--- src/rtl/unit_cmd_master_pkg.sv ---
// Shared types for the unit command bus initiator: FSM states, response header
// layout and default buffer depths.
package unit_cmd_master_pkg;

  localparam int DEF_MAX_ARGS   = 8;
  localparam int DEF_MAX_PARAMS = 8;
  localparam int TMO_BITS       = 17;

  typedef enum logic [2:0] {
    S_IDLE,
    S_LOAD,
    S_ISSUE,
    S_EXEC,
    S_GRANT,
    S_INVOL,
    S_RSP_HDR,
    S_RSP_DATA
  } state_t;

  // Header word carries only the response code; the count travels on a sideband.
  typedef struct packed {
    logic [31:0] code;
  } rsp_hdr_t;

  function automatic logic [31:0] hdr_word(logic [31:0] code);
    rsp_hdr_t h;
    h.code = code;
    return h;
  endfunction

endpackage

--- src/rtl/unit_cmd_master_word_buf.sv ---
// Write-once-per-frame word buffer: write pointer doubles as the fill count,
// read port is a mux on the registered read pointer that returns 0 past the fill.
module word_buf
  import unit_cmd_master_pkg::*;
#(
  parameter int DEPTH = DEF_MAX_ARGS
) (
  input  logic                     clk,
  input  logic                     rst_n,
  input  logic                     clr,
  input  logic                     wr_en,
  input  logic [31:0]              wr_data,
  input  logic                     rd_rst,
  input  logic                     rd_inc,
  output logic [31:0]              rd_data,
  output logic [$clog2(DEPTH):0]   rd_ptr,
  output logic [$clog2(DEPTH):0]   count,
  output logic                     full
);

  localparam int CW = $clog2(DEPTH) + 1;
  localparam int IW = $clog2(DEPTH);

  logic [CW-1:0] count_reg;
  logic [CW-1:0] rd_ptr_reg;
  logic [31:0]   words [DEPTH];

  assign full   = (count_reg == CW'(DEPTH));
  assign count  = count_reg;
  assign rd_ptr = rd_ptr_reg;

  always_ff @(posedge clk) begin
    if (!rst_n || clr) begin
      count_reg  <= '0;
      rd_ptr_reg <= '0;
    end else begin
      if (wr_en && !full)
        count_reg <= count_reg + CW'(1);
      if (rd_rst)
        rd_ptr_reg <= '0;
      else if (rd_inc)
        rd_ptr_reg <= rd_ptr_reg + CW'(1);
    end
  end

  genvar gi;
  generate
    for (gi = 0; gi < DEPTH; gi++) begin : g_ent
      logic [31:0] word_reg;
      always_ff @(posedge clk) begin
        if (wr_en && !full && count_reg == CW'(gi))
          word_reg <= wr_data;
      end
      assign words[gi] = word_reg;
    end
  endgenerate

  assign rd_data = (rd_ptr_reg < count_reg) ? words[rd_ptr_reg[IW-1:0]] : 32'd0;

endmodule

--- src/rtl/unit_cmd_master.sv ---
// Unit command bus initiator: loads arguments, issues a command to one unit,
// collects its parameter burst and frames it as a response; arbitrates involuntary reports.
module unit_cmd_master
  import unit_cmd_master_pkg::*;
#(
  parameter int CMD_BITS   = 8,
  parameter int MAX_ARGS   = DEF_MAX_ARGS,
  parameter int MAX_PARAMS = DEF_MAX_PARAMS,
  parameter int TIMEOUT    = 65535
) (
  input  logic                          clk,
  input  logic                          rst_n,
  input  logic                          in_valid,
  input  logic [CMD_BITS-1:0]           in_cmd,
  input  logic [$clog2(MAX_ARGS):0]     in_nargs,
  output logic                          in_accept,
  input  logic [31:0]                   af_data,
  input  logic                          af_empty,
  output logic                          af_rd,
  output logic [CMD_BITS-1:0]           cmd,
  output logic                          cmd_ready,
  output logic [31:0]                   arg_data,
  input  logic                          arg_advance,
  input  logic                          cmd_done,
  input  logic [31:0]                   param_data,
  input  logic                          param_write,
  input  logic                          invol_req,
  output logic                          invol_grant,
  output logic [31:0]                   rsp_data,
  output logic                          rsp_valid,
  output logic                          rsp_last,
  input  logic                          rsp_ready,
  output logic [$clog2(MAX_PARAMS):0]   rsp_nparams,
  output logic                          timeout_err,
  output logic                          param_overflow,
  output logic                          busy
);

  localparam int AW = $clog2(MAX_ARGS) + 1;
  localparam int PW = $clog2(MAX_PARAMS) + 1;

  state_t                state_reg;
  logic [CMD_BITS-1:0]   cmd_reg;
  logic [AW-1:0]         nargs_reg;
  logic                  ret_issue_reg;
  logic [TMO_BITS-1:0]   tmo_reg;
  logic                  in_accept_reg, cmd_ready_reg, invol_grant_reg;
  logic [31:0]           rsp_data_reg;
  logic                  rsp_valid_reg, rsp_last_reg;
  logic [PW-1:0]         rsp_nparams_reg;
  logic                  timeout_err_reg, overflow_reg, busy_reg;

  logic                  arg_clr, load_pop, arg_rd_rst, arg_rd_inc, arg_full;
  logic [31:0]           arg_rd_data;
  logic [AW-1:0]         arg_cnt, arg_rd_ptr;
  logic                  prm_clr, prm_wr, prm_rd_inc, prm_full;
  logic [31:0]           prm_rd_data;
  logic [PW-1:0]         prm_cnt, prm_rd_ptr, n_cap;
  logic                  collecting, tmo_hit;

  always_comb begin
    collecting = (state_reg == S_EXEC) || (state_reg == S_INVOL);
    load_pop   = (state_reg == S_LOAD) && !af_empty && !arg_full && (arg_cnt < nargs_reg);
    arg_clr    = (state_reg == S_IDLE) && !invol_req && in_valid;
    arg_rd_rst = (state_reg == S_ISSUE);
    // Argument pointer saturates at nargs so arg_data falls to 0 after the last word.
    arg_rd_inc = (cmd_ready_reg || state_reg == S_EXEC) && arg_advance && (arg_rd_ptr < arg_cnt);
    prm_clr    = ((state_reg == S_IDLE) && (invol_req || in_valid)) || (state_reg == S_ISSUE);
    prm_wr     = collecting && param_write;
    prm_rd_inc = rsp_ready && ((state_reg == S_RSP_HDR) ||
                               (state_reg == S_RSP_DATA && !rsp_last_reg));
    n_cap      = prm_cnt + PW'(param_write && !prm_full);
    tmo_hit    = (tmo_reg == TMO_BITS'(TIMEOUT - 1));
  end

  word_buf #(.DEPTH(MAX_ARGS)) u_arg_buf (
    .clk(clk), .rst_n(rst_n), .clr(arg_clr), .wr_en(load_pop), .wr_data(af_data),
    .rd_rst(arg_rd_rst), .rd_inc(arg_rd_inc), .rd_data(arg_rd_data),
    .rd_ptr(arg_rd_ptr), .count(arg_cnt), .full(arg_full)
  );

  word_buf #(.DEPTH(MAX_PARAMS)) u_prm_buf (
    .clk(clk), .rst_n(rst_n), .clr(prm_clr), .wr_en(prm_wr), .wr_data(param_data),
    .rd_rst(1'b0), .rd_inc(prm_rd_inc), .rd_data(prm_rd_data),
    .rd_ptr(prm_rd_ptr), .count(prm_cnt), .full(prm_full)
  );

  always_ff @(posedge clk) begin
    if (!rst_n) begin
      state_reg       <= S_IDLE;
      cmd_reg         <= '0;
      nargs_reg       <= '0;
      ret_issue_reg   <= 1'b0;
      tmo_reg         <= '0;
      in_accept_reg   <= 1'b0;
      cmd_ready_reg   <= 1'b0;
      invol_grant_reg <= 1'b0;
      rsp_data_reg    <= '0;
      rsp_valid_reg   <= 1'b0;
      rsp_last_reg    <= 1'b0;
      rsp_nparams_reg <= '0;
      timeout_err_reg <= 1'b0;
      overflow_reg    <= 1'b0;
      busy_reg        <= 1'b0;
    end else begin
      in_accept_reg   <= 1'b0;
      cmd_ready_reg   <= 1'b0;
      invol_grant_reg <= 1'b0;
      if (prm_wr && prm_full)
        overflow_reg <= 1'b1;
      case (state_reg)
        S_IDLE: begin
          if (invol_req) begin
            invol_grant_reg <= 1'b1;
            ret_issue_reg   <= 1'b0;
            tmo_reg         <= '0;
            busy_reg        <= 1'b1;
            state_reg       <= S_INVOL;
          end else if (in_valid) begin
            cmd_reg       <= in_cmd;
            nargs_reg     <= in_nargs;
            in_accept_reg <= 1'b1;
            busy_reg      <= 1'b1;
            state_reg     <= (in_nargs == '0) ? S_ISSUE : S_LOAD;
          end
        end
        S_LOAD: begin
          if (load_pop && (arg_cnt + AW'(1) == nargs_reg))
            state_reg <= S_ISSUE;
        end
        S_ISSUE: begin
          tmo_reg <= '0;
          if (invol_req) begin
            invol_grant_reg <= 1'b1;
            ret_issue_reg   <= 1'b1;
            state_reg       <= S_INVOL;
          end else begin
            cmd_ready_reg <= 1'b1;
            state_reg     <= S_EXEC;
          end
        end
        S_EXEC, S_INVOL: begin
          if (cmd_done) begin
            if (n_cap == '0) begin
              state_reg     <= ret_issue_reg ? S_ISSUE : S_IDLE;
              busy_reg      <= ret_issue_reg;
              ret_issue_reg <= 1'b0;
            end else begin
              rsp_data_reg    <= hdr_word(param_data);
              rsp_nparams_reg <= n_cap;
              rsp_valid_reg   <= 1'b1;
              rsp_last_reg    <= 1'b0;
              state_reg       <= S_RSP_HDR;
            end
          end else if (tmo_hit) begin
            timeout_err_reg <= 1'b1;
            ret_issue_reg   <= 1'b0;
            busy_reg        <= 1'b0;
            state_reg       <= S_IDLE;
          end else begin
            tmo_reg <= tmo_reg + TMO_BITS'(1);
          end
        end
        S_RSP_HDR: begin
          if (rsp_ready) begin
            rsp_data_reg <= prm_rd_data;
            rsp_last_reg <= (prm_rd_ptr + PW'(1) == prm_cnt);
            state_reg    <= S_RSP_DATA;
          end
        end
        S_RSP_DATA: begin
          if (rsp_ready) begin
            if (rsp_last_reg) begin
              rsp_data_reg    <= '0;
              rsp_valid_reg   <= 1'b0;
              rsp_last_reg    <= 1'b0;
              rsp_nparams_reg <= '0;
              state_reg       <= ret_issue_reg ? S_ISSUE : S_IDLE;
              busy_reg        <= ret_issue_reg;
              ret_issue_reg   <= 1'b0;
            end else begin
              rsp_data_reg <= prm_rd_data;
              rsp_last_reg <= (prm_rd_ptr + PW'(1) == prm_cnt);
            end
          end
        end
        default: begin
          state_reg <= S_IDLE;
          busy_reg  <= 1'b0;
        end
      endcase
    end
  end

  assign in_accept      = in_accept_reg;
  assign af_rd          = load_pop;
  assign cmd            = cmd_reg;
  assign cmd_ready      = cmd_ready_reg;
  assign arg_data       = arg_rd_data;
  assign invol_grant    = invol_grant_reg;
  assign rsp_data       = rsp_data_reg;
  assign rsp_valid      = rsp_valid_reg;
  assign rsp_last       = rsp_last_reg;
  assign rsp_nparams    = rsp_nparams_reg;
  assign timeout_err    = timeout_err_reg;
  assign param_overflow = overflow_reg;
  assign busy           = busy_reg;

endmodule
--- config.mk ---
export PLATFORM = asap7
export DESIGN_NAME = unit_cmd_master
export DESIGN_NICKNAME = d
export VERILOG_FILES = /design/src/rtl/unit_cmd_master_pkg.sv /design/src/rtl/unit_cmd_master_word_buf.sv /design/src/rtl/unit_cmd_master.sv
export SDC_FILE = /design/constraint.sdc
export NUM_CORES = 1
export LEC_CHECK = 0
export ABC_AREA = 1
export BUFFER_PORTS_ARGS = -buffer_cell BUFx2_ASAP7_75t_R
export CAP_MARGIN = 20
export CORE_MARGIN = 3
export CORE_UTILIZATION = 45
export CORNER = TC
export CTS_BUF_LIST = BUFx16f_ASAP7_75t_R
export DETAILED_ROUTE_END_ITERATION = 12
export GPL_ROUTABILITY_DRIVEN = 0
export PLACE_DENSITY_LB_ADDON = 0.08
export SYNTH_ARGS = -nofsm -noshare
export SYNTH_HDL_FRONTEND = slang
export SYNTH_SLANG_ARGS = --single-unit
--- constraint.sdc ---
# times in ps, capacitances in fF
create_clock -name clk -period 320 [get_ports clk]
set_clock_uncertainty 10 [all_clocks]
set_input_delay 64 -clock clk [delete_from_list [all_inputs] [get_ports clk]]
set_output_delay 64 -clock clk [all_outputs]
set_load 2 [all_outputs]
* After elaboration in Yosys (flattened, before gate mapping) *
Cells that the tools add are included.

storage, ports and cells
  flip-flop bits (word level) = 605
  bits of input ports = 85
  output and inout port bits = 85

cells by class
  $add $sub $neg = 6
  $lt $le $gt $ge = 5
  equality and inequality tests = 38
  muxes and demuxes = 63
  bitwise logic cells = 7
  reduce and logical (&&, ||, !) cells = 69

operator list
  operator               number
  $mux 32                11
  $bmux 32 s3            2
  $pmux 32 s3            1
  $mux 17                3
  $pmux 17 s3            1
  $eq 4x3->1 const B     8
  $logic_and 1x1->1      32
  $mux 3                 10
  $mux 1                 23
  $ne 2x2->1 const B     9
  $pmux 3 s6             1
  $add 17x1->17 const B  1
  $eq 17x16->1 const B   1
  $add 4x1->4 const B    4
  $eq 4x2->1 const B     4
  $logic_not 4->1        4
  $mux 4                 4
  $lt 4x4->1             3
  $reduce_and 6->1       2
  $reduce_and 5->1       2
  $eq 3x3->1 const B     3
  $ne 3x3->1 const B     3
  $eq 4x1->1 const B     2
  $eq 4x4->1             2
  25 further kinds       52

* Logic depth before layout (Yosys ltp) *
Gate-level depths: netlist (run 1).

  word-level depth = 8
  mapped depth = 13
  gate-level depth less buffers = 11

* Cells and area by module *
Synthesis (run 1) repeated with hierarchy kept, for this count alone.

second synthesis, totals
  cells, all modules = 3904
  area total of the unflattened synthesis = 485.077 um^2

by module, submodules not included
  module           times used  cells each  area each (um^2)  seq. area each (um^2)
  word_buf         2           1654        206.817           76.982
  unit_cmd_master  1           596         71.442            22.453

* Least setup slack after synthesis (run 1) *
Ideal clock, no wire load.

  path type = register -> output
  start point = reg u_arg_buf.count_reg[0], in the netlist u_arg_buf.count[0]
  end point = out arg_data[10]
  arrival time = 296.4 ps
  required time = 246.0 ps
  path slack = -50.4 ps
  stages on the path, launching flop included = 10
  cells stage by stage = DFFHQNx1 -> BUFx3 -> INVx1 -> NAND2x1 -> MAJx2 -> AO21x1 -> AOI21x1 -> INVx1 -> BUFx3 -> AOI221x1

between the ends
  word-level cells in the longest chain between the ends = 2

RTL lines
  item                    RTL line                        RTL
  start, declared         unit_cmd_master_word_buf.sv:24  logic [CW-1:0] count_reg;
  start signal, assigned  unit_cmd_master_word_buf.sv:38  count_reg <= count_reg + CW'(1);
  $lt 4x4->1              unit_cmd_master_word_buf.sv:58  assign rd_data = (rd_ptr_reg < count_reg) ? words[rd_ptr_reg[IW-1:0]] : 32'd0;
  $mux 32                 unit_cmd_master_word_buf.sv:58
  end, declared           unit_cmd_master.sv:22           output logic [31:0] arg_data,

Every way passes these cells.

* Worst setup path in the final report (run 1) *
  start point = reg u_arg_buf.rd_ptr_reg[0], in the netlist u_arg_buf.rd_ptr[0]
  end point = out arg_data[7]

between the ends
  word-level cells in the longest chain between the ends = 5

RTL lines
  item                                         RTL line                        RTL
  start, declared                              unit_cmd_master_word_buf.sv:25  logic [CW-1:0] rd_ptr_reg;
  start signal, assigned                       unit_cmd_master_word_buf.sv:42  rd_ptr_reg <= rd_ptr_reg + CW'(1);
  $not 3->4 (not written as such)              unit_cmd_master_word_buf.sv:58
  $bmux 32 s3                                  unit_cmd_master_word_buf.sv:58
  $mux 32 (not written as such) (2 in series)  unit_cmd_master_word_buf.sv:58
  $mux 32 *                                    unit_cmd_master_word_buf.sv:58

Mark *: on every way between the ends. The rest lies on a longest branch, timed or not. The select of a mux whose other input is x is not followed.

==> results of run 1 <==
worst max-delay path by stage:
stage,startpoint,end,slack [ps],depth (start not counted)
floorplan,u_arg_buf.count[0],arg_data[10],-23,9
global placement,u_arg_buf.count[0],u_arg_buf.g_ent[4].word_reg[4],-8,9
CTS,u_arg_buf.count[0],arg_data[7],-97,9
detailed placement,state_reg[0],rsp_data[1],-8,10
global route,u_arg_buf.count[0],arg_data[13],-106,9
finish,u_arg_buf.rd_ptr[0],arg_data[7],-88,6
where the power goes:
| part | switching, mW | leakage (nW) | total [mW] | internal [mW] |
|---|---|---|---|---|
| combinational | 0.931 | 425 | 1.93 | 1.00 |
| sequential | 0.241 | 131 | 2.98 | 2.74 |
| clock | 0.839 | 23.1 | 1.77 | 0.927 |
worst register-to-register path, stage delays in order (launching register included):
cell and delay, ps:
DFFHQNx1 63, BUFx3 28, AND2x2 22, AOI21x1 14
OAI21x1 17, NOR2x2 15, BUFx6f 20, BUFx12f 18
AND4x2 39, BUFx6f 26, BUFx12f 35, NOR2x2 21
AO21x1 23
cells by family after synthesis:
kind of cell | count (synthesis)
buffers and inverters | 460
DFF | 605
AOI/OAI and AO/OA | 1206
xor gates and xnor gates | 16
adders and majority gates | 2
and+or+nand+nor | 998
cell type report:
| cell class | instances | area, µm² |
|---|---|---|
| clock buffers | 42 | 13.5 |
| clock inverters | 25 | 1.63 |
| fillers | 4717 | 420 |
| inverters | 177 | 8.38 |
| multi-input cells | 2227 | 236 |
| flip-flops and latches | 605 | 176 |
| well taps | 281 | 8.19 |
| repair buffers | 536 | 64.1 |
Yosys cell counts (all sizes together):
library cell  count
OAI22            14
XOR2             13
AOI211            4
INV             177
OR4               2
OAI21            84
NAND3            15
AOI21           180
XNOR2             3
AND5              1
AO22             13
AOI221           32
OR3              67
OR2               3
NOR3              4
DFFHQN          605
OA21            172
OR5               1
AND3             81
AND2             26
AO21            640
NOR2            507
AND4              4
BUF             283
MAJ               2
AOI22             1
OA211            66
NAND2           287
placed cells by master, fill, tap and decap left out, types with 8 or more instances in the layout:
cell type  instances
AND3x1            75
AO22x1            13
AOI221x1          32
DFFHQNx1         601
AND2x2            21
NOR2x2           200
OAI22x1           14
AO21x1           608
INVx1            166
AOI21x1          180
BUFx4f            15
NOR2x1           307
OR3x1             67
BUFx12f           62
AO21x2            32
BUFx3            162
NAND2x1          175
INVx2             17
NAND2x2          115
INVx3              8
BUFx6f           113
XOR2x2            13
OAI21x1           84
OA211x2           66
BUFx16f           46
BUFx2            171
NAND3x1           13
OA21x2           172
routing by layer:
| layer | up-vias | wire (µm) | part of all wire, % |
|---|---|---|---|
| M1 | 11600 | - | - |
| M2 | 17000 | 4240 | 39 |
| M3 | 1294 | 5630 | 51 |
| M4 | 187 | 749 | 6.9 |
| M5 | 0 | 317 | 2.9 |
| M6 | 0 | 0 | 0 |
| M7 | - | 0 | 0 |
stage by stage:
| step | instances | setup slack (ps) | hold slack [ps] | util (%) | setup TNS (ps) |
|---|---|---|---|---|---|
| floorplan | 3287 | -23.1 | 40.5 | - | -2907 |
| global placement | 3685 | -8.24 | 41.7 | 49.1 | -398 |
| detailed placement | 3685 | -8.39 | 42.2 | 49.1 | -663 |
| CTS | 3856 | -96.9 | 0.0340 | 53.0 | -6368 |
| global route | 3893 | -106 | 2.58 | 54.7 | -13613 |
| finish | 3893 | -87.8 | 7.33 | 54.7 | -8808 |
timing repair:
action / CTS / global route
pin swaps: 43 / 49
hold endpoints to repair: 46 / 0
hold buffers: 32 / 0
setup buffers: 36 / 26
resized for setup: 249 / 243
setup endpoints to repair: 355 / 591
gates cloned: 37 / 21
==> impl_metrics.yaml, run 1 <==
logic_synthesis:
  synth_nets: 3372
  syn_avg_cell_area_um2: 0.129
  yosysWarnings: 1
  synth.top_cell.area_share_pct: 41.5
  synth_compound_area_share_pct: 29.1
  yosys.area.top_type: "DFFHQNx1"
  ys_ff_latch: 605
  synth_area_um2: 425
  synthAdderAreaFrac_pct: 0.0617
  ys_seq_area_share_pct: 41.5
  netlist_top_cells_area: "DFFHQNx1, AO21x1, NOR2x1"
  synth.distinct_cells: 42
  synthXorXnorAreaFrac_pct: 0.604
  synthCells: 3287
  synthSimpleGateAreaFrac_pct: 21.1
  synth_comb_area_leader: "compound AO/OA/AOI/OAI gates"
flow_run:
  maxCapViolCount: 0
finish:
  drive_gt1_share_pct: 34.9
  antenna_cells: 0
  fin_area_um2: 508
  final_nets: 3669
  area_growth_syn_to_layout_pct: 19.4
cts:
  root_buffer: "BUFx16f"
  clk_latency_ps: 81
  clock-sinks: 605
  clk_pin_slew_worst_paths_ps: 19
  numCtsBuffers: 37
  cts_tree: "built"
  htree_levels: 2
  cts_buffer_depth: 3
place:
  dpl-instance-area_um2: 455
  dp_hpwl_um: 7070
  port_buffers: 169
run_status:
  status: "finished, violations left"
  violations: "negative setup slack"
critical_path:
  reg2reg_from: "u_arg_buf.count[0]"
  critPathMaxFanout: 29
  slowest_stage: "DFFHQNx2"
  rr_endpoint: "u_arg_buf.g_ent[3].word_reg[2]"
  required_ps: 246
  cpPeakStageDelay_ps: 68
  critPathBufInv: 3
  crit_family: "buffers and inverters"
  crit_top_cell: "BUFx6f"
  r2r_cells: 12
  endpoint_kind: "output port"
  cp.arrival_ps: 334
  critPathKind: "reg -> out"
  ff2ff_setup_slack_ps: -37
  path_cells: "BUFx6f, BUFx6f, OR3x1, OA211x2, AOI221x1, BUFx3"
  cp-start-kind: "flop"
drt:
  dr.pass1.iters: 4
  ant_nets: 0
  finalWirelength_um: 10900
  vias_per_cell: 7.72
  vias: 30000
  drt_iter0_drc: 538
  drc: 0
  wl_per_cell_um: 2.81
timing:
  report.final.setup_viol: 514
  rsz0062_at_grt: "yes"
  max_freq_mhz: 2450
  relSlewSlack_pct: 53.3
  finalCritPeriodShare_pct: 127
  slew_violations: 0
  hold_viol: 0
  fin_crit_ps: 408
  tightest_slew_ps: 149
  setup_ws_ps: -87.8
power_and_ir_drop:
  irDropWorstVdd_mv: 5.91
  powerDensity_nw_per_um2: 13200
  p_leak_nw: 579
  p_total_mw: 6.68
global_route:
  use_m2_pct: 20.5
  grt-busiest-layer: "M2"
  grt_pass1_vias: 27300
  grt_pass1_wl_um: 15800
  use_m4_pct: 1.70
  grt_start_max_net_pins: 50
  grt_usage_pct: 9.13
  grt_util_m3_pct: 19.8
  grt.overflow.total: 0
worst_hold_path:
  holdPathStages: 2
  hp-start: "af_data[6]"
  hold_class: "in -> reg"
  min_to: "u_arg_buf.g_ent[5].word_reg[6]"
die:
  initial_utilization_pct: 45.8
  pin_count: 170
  die_h_um: 36.7
  core.rowCount: 112
  fp.dieW_um: 36.7
  design.core.area_um2: 928
  design.die.area_um2: 1350
(Power assumes the default switching activity.)
==> inputs of run 2 (changes only) <==
==> constraint.sdc (replaced) <==
# times in ps, capacitances in fF
create_clock -name clk -period 320 [get_ports clk]
set_clock_uncertainty 10 [all_clocks]
set_input_delay 16 -clock clk [delete_from_list [all_inputs] [get_ports clk]]
set_output_delay 16 -clock clk [all_outputs]
set_load 2 [all_outputs]
==> impl_metrics.yaml, run 2 (synthesis results as in run 1) <==
run_status:
  status: "finished, violations left"
  violations: "negative setup slack"
cts:
  clk_latency_ps: 81
  cts_tree: "built"
  clk_pin_slew_worst_paths_ps: 17
  numCtsBuffers: 36
  htree_levels: 2
  clock-sinks: 605
  cts_buffer_depth: 3
  root_buffer: "BUFx16f"
global_route:
  grt_usage_pct: 9.53
  grt_start_max_net_pins: 65
  grt_pass1_wl_um: 16500
  grt_pass1_vias: 28600
  grt.overflow.total: 0
timing:
  slew_violations: 0
  setup_ws_ps: -59.0
  hold_viol: 0
  tightest_slew_ps: 115
  max_freq_mhz: 2640
  relSlewSlack_pct: 64.2
  rsz0062_at_grt: "yes"
  report.final.setup_viol: 379
  finalCritPeriodShare_pct: 118
  fin_crit_ps: 379
power_and_ir_drop:
  pwr-share-seq_pct: 44.7
  p_sw_share_pct: 30.2
  p_clk_share_pct: 25.2
  p_sw_mw: 2.00
  p_leak_nw: 582
  p_comb_share_pct: 30.1
  powerDensity_nw_per_um2: 12800
  intPower_mw: 4.62
  irDropWorstVdd_mv: 4.71
drt:
  drc: 0
  drt_iter0_drc: 527
  wl_per_cell_um: 2.76
  vias_per_cell: 7.65
  vias: 31400
  finalWirelength_um: 11300
  ant_nets: 0
  dr.pass1.iters: 4
die:
  design.die.area_um2: 1350
  core.rowCount: 112
  fp.dieW_um: 36.7
  initial_utilization_pct: 45.8
  die_h_um: 36.7
  pin_count: 170
  design.core.area_um2: 928
critical_path:
  rr_endpoint: "u_arg_buf.g_ent[0].word_reg[7]"
  critPathKind: "reg -> out"
  required_ps: 294
  endpoint_kind: "output port"
  cp.arrival_ps: 353
  reg2reg_from: "u_arg_buf.count[0]"
  critPathBufInv: 5
  r2r_cells: 10
  critPathMaxFanout: 8
  cpPeakStageDelay_ps: 58
  cp-start-kind: "flop"
  slowest_stage: "DFFHQNx1"
  path_cells: "INVx2, BUFx6f, NAND2x1, MAJx2, AO21x1, AOI21x1, INVx2, BUFx6f, AOI221x1, BUFx3"
  ff2ff_setup_slack_ps: -24
  crit_family: "buffers and inverters"
finish:
  layout.cells.non_filler: 4109
  final_cell_mix: "AO21x1, DFFHQNx1, BUFx2"
  area_growth_syn_to_layout_pct: 21.5
  antenna_cells: 0
  fin_area_um2: 517
  final_nets: 3887
  drive_gt1_share_pct: 36.4
  layout_commonest_cell: "AO21x1"
worst_hold_path:
  holdPathStages: 5
  min_to: "u_arg_buf.g_ent[4].word_reg[24]"
  hold_class: "in -> reg"
  hp-start: "af_data[24]"
place:
  port_buffers: 169
  dp_cells: 3668
  dpl-instance-area_um2: 448
  dp_hpwl_um: 6980
flow_run:
  maxCapViolCount: 0
-- run 2: cell count changes in the layout (fill, tap and decap cells not counted), moves of 4 or more --
cell and change:
BUFx2 +235, NAND2x1 +95, NOR2x2 +13, BUFx10 +5, AND2x4 +5, BUFx6f -12, INVx2 +10, BUFx16f -5
NAND2x2 -97, INVx3 -4, BUFx3 -11, NOR2x1 -13
-- run 2: cell type report --
class	instances	area, µm²
repair buffers	753	78.9
clock buffers	38	12.2
clock inverters	26	1.76
multi-input cells	2229	231
well taps	281	8.19
fillers	4825	411
inverters	177	8.27
flip-flops and latches	605	176
-- run 2: stage by stage --
step                hold WS, ps  utilization [%]  total power [mW]  setup TNS [ps]  worst slack (ps)
global route               2.57             55.7              6.79           -8769             -73.6
global placement           29.7             48.3              4.71            -885             -11.4
floorplan                  9.58                -              4.40           -1740             -12.7
detailed placement         30.1             48.3              4.72           -2096             -15.4
CTS                       0.296             54.4              6.54           -5581             -67.0
finish                     9.14             55.7              6.62           -4398             -59.0
-- run 2: repair_timing --
item	CTS	global route
setup buffers	36	30
cloned	42	15
hold buffers	262	0
pin swaps	20	29
endpoints found under the hold margin	590	0
setup endpoints to repair	479	569
gates resized for setup	310	149
-- run 2: layer usage --
metal	up-vias	share of wire, %	routed length, µm	track usage [%]
M1	12000	-	-	-
M2	17700	38	4300	21.1
M3	1488	52	5860	21.0
M4	201	7.7	877	1.95
M5	2	2.5	288	1.69
M6	0	0	0	0
M7	-	0	0	0
-- run 2: power by group through the flow --
stage / clock [mW] / sequential [mW] / combinational (mW)
2_1_floorplan: 0 / 2.98 / 1.42
3_3_place_gp: 0 / 3.00 / 1.70
3_5_place_dp: 0 / 3.01 / 1.72
4_1_cts: 1.68 / 2.96 / 1.91
5_1_grt: 1.74 / 2.97 / 2.08
6_report: 1.67 / 2.96 / 1.99
-- run 2: worst max path at each step --
| stage | slack [ps] | start | depth (start not counted) | endpoint |
|---|---|---|---|---|
| after floorplan | -13 | state_reg[2] | 13 | u_prm_buf.g_ent[3].word_reg[10] |
| after global placement | -11 | state_reg[1] | 11 | u_prm_buf.g_ent[3].word_reg[21] |
| after detailed placement | -15 | state_reg[1] | 11 | u_prm_buf.g_ent[3].word_reg[25] |
| after CTS | -67 | u_arg_buf.count[0] | 10 | arg_data[9] |
| after global routing | -74 | u_arg_buf.count[0] | 10 | arg_data[6] |
| final | -59 | u_arg_buf.count[0] | 10 | arg_data[9] |
-- run 2: worst register-to-register path, stage by stage (launching register included) --
cell,delay (ps)
DFFHQNx1,58
BUFx3,28
AND2x4,21
AOI21x1,13
OAI21x1,17
NOR2x2,15
AND3x2,50
NAND2x2,23
BUFx6f,29
NAND2x1,43
OA21x2,24
==> inputs of run 3 (changes only) <==
SYNTH_HIERARCHICAL = 1   (was unset)
SYNTH_MINIMUM_KEEP_SIZE = 0   (was unset)
==> impl_metrics.yaml, run 3 <==
logic_synthesis:
  yosysMostFrequentCell: "NAND2x1"
  synth-async-reset-ratio_pct: 0
  synthCells: 3904
  netlist_top_cells_area: "DFFHQNx1, NAND2x1, OAI21x1"
  synth.distinct_cells: 42
  synth_flop_cell: "DFFHQNx1"
  synth.top_cell.area_share_pct: 36.4
  synth_area_um2: 485
  synth_nets: 3989
  yosys.area.top_type: "DFFHQNx1"
  yosysWarnings: 34
  ys_seq_area_share_pct: 36.4
  syn_avg_cell_area_um2: 0.124
  ys_ff_latch: 605
  synth_top_cells_by_count: "NAND2x1, OAI21x1, DFFHQNx1"
cts:
  cts_tree: "built"
  clk_latency_ps: 83
  clock-sinks: 605
  root_buffer: "BUFx16f"
  cts_buffer_depth: 3
  htree_levels: 2
  clk_pin_slew_worst_paths_ps: 18
  numCtsBuffers: 37
die:
  die_h_um: 38.8
  fp.dieW_um: 38.8
  initial_utilization_pct: 45.7
  design.core.area_um2: 1060
  design.die.area_um2: 1510
  core.rowCount: 120
  pin_count: 170
global_route:
  grt_start_max_net_pins: 78
  grt_usage_pct: 8.80
  grt_pass1_wl_um: 17100
  grt_pass1_vias: 30100
  grt.overflow.total: 0
drt:
  drc: 0
  vias: 33000
  drt_iter0_drc: 332
  wl_per_cell_um: 2.38
  ant_nets: 0
  dr.pass1.iters: 6
  finalWirelength_um: 11700
  vias_per_cell: 6.73
finish:
  fill_cells: 5697
  area_growth_syn_to_layout_pct: 25.3
  layout_commonest_cell: "OAI21x1"
  antenna_cells: 0
  drive_gt1_share_pct: 34.9
  final_nets: 4663
  fin_area_um2: 608
  final_cell_mix: "OAI21x1, DFFHQNx1, INVx1"
  layout.cells.non_filler: 4906
critical_path:
  endpoint_kind: "output port"
  worstSetupPathDepth: 7
  required_ps: 294
  critPathKind: "reg -> out"
  reg2reg_from: "u_arg_buf/count[1]"
  rr_endpoint: "u_arg_buf/g_ent[2].word_reg[18]"
  r2r_cells: 15
  critPathMaxFanout: 18
  cp-start-kind: "flop"
  cp.arrival_ps: 357
  ff2ff_setup_slack_ps: -58
  crit_family: "buffers and inverters"
  critPathCapture: "arg_data[31]"
  slowest_stage: "DFFHQNx3"
  path_cells: "BUFx12f, BUFx12f, OR2x2, AOI21x1, OAI21x1, AOI21x1, BUFx3"
  startpoint: "u_arg_buf/rd_ptr[0]"
  critPathBufInv: 3
  cpPeakStageDelay_ps: 84
run_status:
  status: "finished, violations left"
  violations: "negative setup slack"
worst_hold_path:
  holdPathStages: 7
  hold_class: "in -> reg"
place:
  dpl-instance-area_um2: 515
  port_buffers: 169
  dp_cells: 4374
  dp_hpwl_um: 7470
  preCtsSetupSlack_ps: -60.3
power_and_ir_drop:
  p_leak_nw: 726
  irDropWorstVdd_mv: 9.57
  powerDensity_nw_per_um2: 10300
timing:
  tightest_slew_ps: 239
  hold_viol: 0
  report.final.setup_viol: 362
  slew_violations: 0
  finalCritPeriodShare_pct: 120
  hold_slack_ps: 8.72
  setup_ws_ps: -62.6
  fin_crit_ps: 383
  rsz0062_at_grt: "yes"
  relSlewSlack_pct: 25.3
  max_freq_mhz: 2610
flow_run:
  maxCapViolCount: 0
==> run 3: how the worst min path moves through the flow <==
stage | to | startpoint | slack, ps
after floorplan | invol_grant | invol_req | 9
after global placement | invol_grant | invol_req | 30
after detailed placement | invol_grant | invol_req | 30
after CTS | u_arg_buf/g_ent[0].word_reg[7] | af_data[7] | 0.1
after global routing | u_prm_buf/g_ent[0].word_reg[10] | param_data[10] | 5
final | u_arg_buf/count[1] | in_valid | 9
==> run 3: per-layer routing <==
layer  track usage [%]  wire, µm  vias up
M7                   0         0        -
M6                   0         0        0
M5                1.42       247        2
M4                1.95       630      153
M3                18.8      5960      917
M2                20.2      4860    18400
M1                   -         -    13600
==> run 3: timing repair <==
item / 4_1_cts / 5_1_grt
gates cloned: 52 / 28
hold buffers: 282 / 0
setup endpoints to repair: 476 / 605
pin swaps: 32 / 76
setup buffers: 60 / 59
hold endpoints to repair: 581 / 0
gates resized for setup: 411 / 280
==> run 3: cells by family (layout without fill, tap and decap cells) <==
family | count (synthesis) | in the layout | synth area share, %
other | 1 | 1 | 0.00902
AOI/OAI and AO/OA | 1193 | 1193 | 28.6
DFF | 605 | 605 | 36.4
and+or+nand+nor | 1251 | 1254 | 23.3
adders and majority gates | 1 | 1 | 0.0271
buffers and inverters | 837 | 1535 | 11.2
xor gates and xnor gates | 16 | 16 | 0.529
==> run 3: worst register-to-register path, stage delays in order (launching register included) <==
cell and delay, ps:
DFFHQNx1 55, BUFx3 21, NAND2x1 10, OR3x1 32, INVx1 12, NOR2x1 11
NAND2x1 13, AOI211x1 12, NAND2x1 23, INVx2 14, AND3x4 36, AND2x4 35
BUFx3 24, BUFx12f 19, NAND2x2 28, OAI21x1 12
==> run 3: per-stage QoR <==
step           setup TNS, ps  utilization (%)  power [mW]
3_3_place_gp          -11467             48.5        4.43
4_1_cts               -15363             55.0        6.25
3_5_place_dp          -12442             48.5        4.43
2_1_floorplan         -16827                -        4.14
6_report              -14620             57.2        6.28
5_1_grt               -20926             57.2        6.47
==> run 3: area by class of cell <==
| class | count | area [µm²] | share of cell area (%) |
|---|---|---|---|
| Clock buffer | 39 | 12.5 | 2.06 |
| Clock inverter | 27 | 1.95 | 0.322 |
| Inverter | 588 | 26.5 | 4.37 |
| Multi-Input combinational cell | 2464 | 278 | 45.7 |
| Sequential cell | 605 | 177 | 29.1 |
| Tap cell | 301 | 8.78 | 1.44 |
| Tie cell | 1 | 0.0437 | 0.00720 |
| Timing Repair Buffer | 880 | 104 | 17.0 |
| Timing Repair inverter | 1 | 0.0583 | 0.00960 |
==> run 3: power breakdown <==
part	total [mW]	switching (mW)	internal, mW	leakage [nW]
sequential	2.96	0.199	2.76	133
clock	1.71	0.846	0.865	21.6
combinational	1.61	0.880	0.727	572
